$ cat src/rtl/uart_rx_sequencer.sv
// UART receiver with per-frame latched configuration, MSB-first data, optional parity,
// 1/2 stop bits, a 4-entry receive FIFO, RTS flow control and sticky error flags.
module uart_rx_sequencer #(
  parameter int DIV0 = 10416,
  parameter int DIV1 = 5208,
  parameter int DIV2 = 2604,
  parameter int DIV3 = 868
) (
  input  logic       Clock,
  input  logic       Reset,
  input  logic       RX,
  input  logic [7:0] MODE,
  input  logic       RD_EN,
  input  logic       CLR_ERR,
  output logic [7:0] DATA_OUT,
  output logic       DATA_VALID,
  output logic       RTS,
  output logic       PARITY_ERR,
  output logic       FRAME_ERR,
  output logic       OVERRUN
);

  typedef enum logic [2:0] {IDLE, START, DATA, PARITY, STOP1, STOP2} state_t;

  localparam logic [15:0] D0 = 16'(DIV0);
  localparam logic [15:0] D1 = 16'(DIV1);
  localparam logic [15:0] D2 = 16'(DIV2);
  localparam logic [15:0] D3 = 16'(DIV3);

  function automatic logic [15:0] div_sel(input logic [1:0] s);
    case (s)
      2'd0:    return D0;
      2'd1:    return D1;
      2'd2:    return D2;
      default: return D3;
    endcase
  endfunction

  logic        rx_meta_q, rxs_q;
  state_t      state_q;
  logic [15:0] cnt_q, div_q;
  logic [2:0]  bit_q;
  logic [7:0]  shreg_q;
  logic        par_q, pe_q, fe_q;
  logic        par_en_q, par_odd_q, one_stop_q;
  logic        push_q, set_pe_q, set_fe_q;
  logic        fe_now;
  logic        unused_mode;

  assign fe_now      = fe_q | ~rxs_q;
  assign unused_mode = ^MODE[4:2];

  always_ff @(posedge Clock) begin
    if (Reset) begin
      rx_meta_q  <= 1'b1;
      rxs_q      <= 1'b1;
      state_q    <= IDLE;
      cnt_q      <= '0;
      div_q      <= '0;
      bit_q      <= '0;
      shreg_q    <= '0;
      par_q      <= 1'b0;
      pe_q       <= 1'b0;
      fe_q       <= 1'b0;
      par_en_q   <= 1'b0;
      par_odd_q  <= 1'b0;
      one_stop_q <= 1'b0;
      push_q     <= 1'b0;
      set_pe_q   <= 1'b0;
      set_fe_q   <= 1'b0;
    end else begin
      rx_meta_q <= RX;
      rxs_q     <= rx_meta_q;
      push_q    <= 1'b0;
      set_pe_q  <= 1'b0;
      set_fe_q  <= 1'b0;
      case (state_q)
        IDLE: if (!rxs_q) begin
          par_en_q   <= MODE[0];
          par_odd_q  <= MODE[1];
          one_stop_q <= MODE[5];
          div_q      <= div_sel(MODE[7:6]);
          // first sample lands mid start bit: floor(DIV/2) clocks from here
          cnt_q      <= (div_sel(MODE[7:6]) >> 1) - 16'd1;
          bit_q      <= '0;
          par_q      <= 1'b0;
          pe_q       <= 1'b0;
          fe_q       <= 1'b0;
          state_q    <= START;
        end
        START: begin
          if (cnt_q != '0) cnt_q <= cnt_q - 16'd1;
          else if (rxs_q) state_q <= IDLE;
          else begin
            cnt_q   <= div_q - 16'd1;
            state_q <= DATA;
          end
        end
        default: begin
          if (cnt_q != '0) cnt_q <= cnt_q - 16'd1;
          else begin
            cnt_q <= div_q - 16'd1;
            case (state_q)
              DATA: begin
                shreg_q <= {shreg_q[6:0], rxs_q};
                par_q   <= par_q ^ rxs_q;
                bit_q   <= bit_q + 3'd1;
                if (bit_q == 3'd7) state_q <= par_en_q ? PARITY : STOP1;
              end
              PARITY: begin
                pe_q    <= par_q ^ rxs_q ^ par_odd_q;
                state_q <= STOP1;
              end
              STOP1: begin
                if (one_stop_q) begin
                  push_q   <= ~(pe_q | fe_now);
                  set_pe_q <= pe_q;
                  set_fe_q <= fe_now;
                  state_q  <= IDLE;
                end else begin
                  fe_q    <= fe_now;
                  state_q <= STOP2;
                end
              end
              default: begin
                push_q   <= ~(pe_q | fe_now);
                set_pe_q <= pe_q;
                set_fe_q <= fe_now;
                state_q  <= IDLE;
              end
            endcase
          end
        end
      endcase
    end
  end

  // Receive FIFO; a write pulse arriving while full only lands if RD_EN frees a slot.
  logic [3:0][7:0] mem_q;
  logic [1:0]      wptr_q, rptr_q;
  logic [2:0]      fcnt_q, fcnt_d;
  logic [7:0]      hold_q;
  logic            rts_q, pe_flag_q, fe_flag_q, ov_flag_q;
  logic            do_pop, do_push, full;

  assign full    = (fcnt_q == 3'd4);
  assign do_pop  = RD_EN && (fcnt_q != 3'd0);
  assign do_push = push_q && (!full || do_pop);
  assign fcnt_d  = fcnt_q + {2'b0, do_push} - {2'b0, do_pop};

  always_ff @(posedge Clock) begin
    if (Reset) begin
      wptr_q    <= '0;
      rptr_q    <= '0;
      fcnt_q    <= '0;
      hold_q    <= '0;
      rts_q     <= 1'b1;
      pe_flag_q <= 1'b0;
      fe_flag_q <= 1'b0;
      ov_flag_q <= 1'b0;
    end else begin
      if (do_push) begin
        mem_q[wptr_q] <= shreg_q;
        wptr_q        <= wptr_q + 2'd1;
      end
      if (do_pop) rptr_q <= rptr_q + 2'd1;
      fcnt_q <= fcnt_d;
      if (fcnt_q != 3'd0) hold_q <= mem_q[rptr_q];
      rts_q     <= (fcnt_q <= 3'd2);
      pe_flag_q <= set_pe_q | (pe_flag_q & ~CLR_ERR);
      fe_flag_q <= set_fe_q | (fe_flag_q & ~CLR_ERR);
      ov_flag_q <= (push_q & full & ~RD_EN) | (ov_flag_q & ~CLR_ERR);
    end
  end

  assign DATA_VALID = (fcnt_q != 3'd0);
  assign DATA_OUT   = DATA_VALID ? mem_q[rptr_q] : hold_q;
  assign RTS        = rts_q;
  assign PARITY_ERR = pe_flag_q;
  assign FRAME_ERR  = fe_flag_q;
  assign OVERRUN    = ov_flag_q;

endmodule
$ cat config.mk
export PLATFORM = ihp-sg13g2
export DESIGN_NAME = uart_rx_sequencer
export DESIGN_NICKNAME = d
export VERILOG_FILES = /design/src/rtl/uart_rx_sequencer.sv
export SDC_FILE = /design/constraint.sdc
export NUM_CORES = 1
export LEC_CHECK = 0
export ABC_AREA = 1
export BUFFER_PORTS_ARGS = -buffer_cell sg13g2_buf_2
export CAP_MARGIN = 10
export CORE_ASPECT_RATIO = 1.25
export CORE_UTILIZATION = 60
export DETAILED_ROUTE_END_ITERATION = 16
export GPL_TIMING_DRIVEN = 0
export PLACE_DENSITY_LB_ADDON = 0.08
export RECOVER_POWER = 25
export SYNTH_ARGS = -nofsm -noshare
export SYNTH_HDL_FRONTEND = slang
export SYNTH_SLANG_ARGS = --single-unit
export TNS_END_PERCENT = 20
$ cat constraint.sdc
create_clock -name Clock -period 2.6 [get_ports Clock]
set_input_delay 0.26 -clock Clock [delete_from_list [all_inputs] [get_ports Clock]]
set_output_delay 0.26 -clock Clock [all_outputs]
set_load 0.005 [all_outputs]
==> results.cfg <==
[clocking]
ctsLongestPathBuffers = 2
cts-hold-fix-buffers = 0
cts_setup_buffers = 0
cts-root-buf = buf_4
clkTransAtPathRegs_ps = 40
clock_sinks = 101
post_cts_resized = 0
cts_buffers = 17
cts_tree = built
clock_latency_ps = 340
htreeDepth = 4

[drt]
drc = 0
vias_per_cell = 5.72
antenna_left = 0
avgRoutedWirePerCell_um = 21.1
first_pass_iters = 5
num_vias = 4303
wl_um = 15900
drtIter0Drc = 343

[min_path]
hp-start = RX
hold_class = input port to flip-flop
min_to = rx_meta_q
hold_path_depth = 2

[floorplan]
row_count = 35
taps = 0
boundaryPins = 26
die_h_um = 171
die_w_um = 144
die-area_um2 = 24600
start_util = 0.621
core-area_um2 = 14300

[critical_path]
worstPathCellList = nor2_1 -> nand2_2 -> nor2_2 -> nand2_1 -> inv_1 -> buf_8 -> buf_1 -> a21oi_1 -> inv_1 -> nor3_2 -> nand4_1 -> nor3_2 -> nand3_1 -> nand2b_2 -> nor2b_2
crit_fanout = 8
crit_family = simple AND/OR/NAND/NOR gates
crit_slowest_cell = nand4_1
crit_arrival_ps = 2350
rr_endpoint = cnt_q[15]
critPathKind = flip-flop to flip-flop
startpoint_type = flip-flop
reg2regPathDepth = 15
rr_startpoint = cnt_q[0]
max_stage_delay_ps = 290
crit_path_end_kind = flip-flop
required_ps = 2820
cp_num_buf_inv = 4
ff2ff_setup_slack_ps = 460

[final_layout]
layoutNonFillerInstCount = 752
n_fill_cell = 674
regArea_um2 = 4950
num_antenna_cells = 0
final_nets = 756
areaGrowthSynthToFinish_pct = 17.1
multi_input_area_um2 = 3320
drive_gt1_frac = 0.0638
layout_common_cells = dfrbpq_1 (101), tiehi (101), o21ai_1 (90)

[synth]
syn_avg_cell_area_um2 = 15.3
ys_seq_elements = 101
ys_types = 26
syn-instance-count = 580
ys_seq_area_frac = 0.558
netlist_area_um2 = 8870
yosys_warnings = 1

[sta]
drv_fanout = 1
grt_setup_unrepaired = false
slew_violations = 0
relSlewSlack = 0.881
min_period_over_period = 0.821
setup_viol = 0
final-hold-violation-count = 0
fin_crit_ps = 2140
fin_worst_skew_ps = 5.85
tightest_slew_ps = 299
max_freq_mhz = 468
tns_ps = 0
whs_ps = 82.8
setup_slack_ps = 464

[global_route]
grt_remaining_overflow = 0
grt_pass1_vias = 4141
grtUsageTotal = 0.0925
grt_pass1_wl_um = 25700
grt_max_degree = 17
antenna_found_initial = 0

[power]
ir_drop_mv = 4.24
leakage_nw = 292
p_per_area_nw_per_um2 = 442

[placed_design]
placed_cells = 724
io_buffers = 22
dp_hpwl_um = 12500
pre_cts_ws_ps = 590
place.gp.congestion = 0.449

[run_status]
outcome = finished with violations
violations = max-fanout violations

[job]
drv_cap = 0
-- flip-flops by register name, summed over array words and instances, names as in the netlist, 2 cells and up --
signal   flops
bit_q        3
cnt_q       16
div_q        9
fcnt_q       3
hold_q       8
mem_q       32
rptr_q       2
shreg_q      8
state_q      3
wptr_q       2
-- through the flow --
stage	util	instance area, um^2	power, mW
final	0.727	10400	4.59
after global routing	0.727	10400	4.82
after CTS	0.728	10400	4.60
after detailed placement	0.697	9950	3.75
after global placement	0.685	9790	3.65
after floorplan	-	9590	3.33
-- worst max-delay path by stage --
stage,start,endpoint,depth (start not counted)
floorplan,cnt_q[14],cnt_q[15],13
global placement,cnt_q[14],cnt_q[15],13
detailed placement,state_q[1],cnt_q[1],12
CTS,rptr_q[0],DATA_OUT[7],10
global route,cnt_q[0],cnt_q[15],15
finish,cnt_q[0],cnt_q[15],15
-- where the power goes --
| part | internal [mW] | switching (mW) |
|---|---|---|
| Combinational | 0.447 | 0.817 |
| Sequential | 2.39 | 0.0781 |
| Clock | 0.477 | 0.383 |
| Total | 3.31 | 1.28 |
-- worst reg2reg max path, stage delays in order, from the launching register on --
cell	delay [ps]
dfrbpq_1	200
nor2_1	100
nand2_2	50
nor2_2	40
nand2_1	100
inv_1	100
buf_8	100
buf_1	160
a21oi_1	130
inv_1	70
nor3_2	120
nand4_1	290
nor3_2	210
nand3_1	180
nand2b_2	50
nor2b_2	90
-- cells in the mapped netlist --
library cell | instances | share of area
nand2b_1 | 6 | 0.0061
o21ai_1 | 90 | 0.092
nor2_2 | 8 | 0.0098
a221oi_1 | 3 | 0.0049
nor2b_2 | 1 | 0.0014
and2_1 | 1 | 0.0010
a21o_1 | 3 | 0.0043
nor4_1 | 3 | 0.0037
nor3_1 | 22 | 0.023
nand3_1 | 13 | 0.013
a22oi_1 | 3 | 0.0037
dfrbpq_1 | 101 | 0.56
tiehi | 1 | 0.00082
nand2b_2 | 1 | 0.0016
inv_1 | 71 | 0.044
nand4_1 | 5 | 0.0061
xor2_1 | 1 | 0.0016
nand2_2 | 3 | 0.0037
buf_8 | 1 | 0.0027
buf_1 | 24 | 0.020
nor2b_1 | 5 | 0.0051
nor2_1 | 82 | 0.067
xnor2_1 | 3 | 0.0049
a21oi_1 | 66 | 0.068
nor3_2 | 3 | 0.0055
nand2_1 | 60 | 0.049
-- kinds of logic after synthesis --
logic type	Yosys count	synth area share
buf+inv	96	0.0659
flops	101	0.558
other cells	1	0.000819
compound gates	165	0.172
xor+xnor	4	0.00655
simple gates	213	0.196
-- cell type report --
class	instances	area share
flip-flops and latches	101	0.476
multi-input cells	382	0.320
tie cells	101	0.0706
clock buffers	17	0.0377
inverters	71	0.0372
repair buffers	44	0.0335
plain buffers	25	0.0190
clock inverters	11	0.00577
-- per-layer routing --
layer,GRT usage,wire [um],vias to the layer above
Metal2,0.260,9140,1914
Metal1,-,-,2222
Metal5,0,0,-
Metal3,0.118,5590,167
Metal4,0.00759,1140,0
Power figures use the tool's default switching activity.
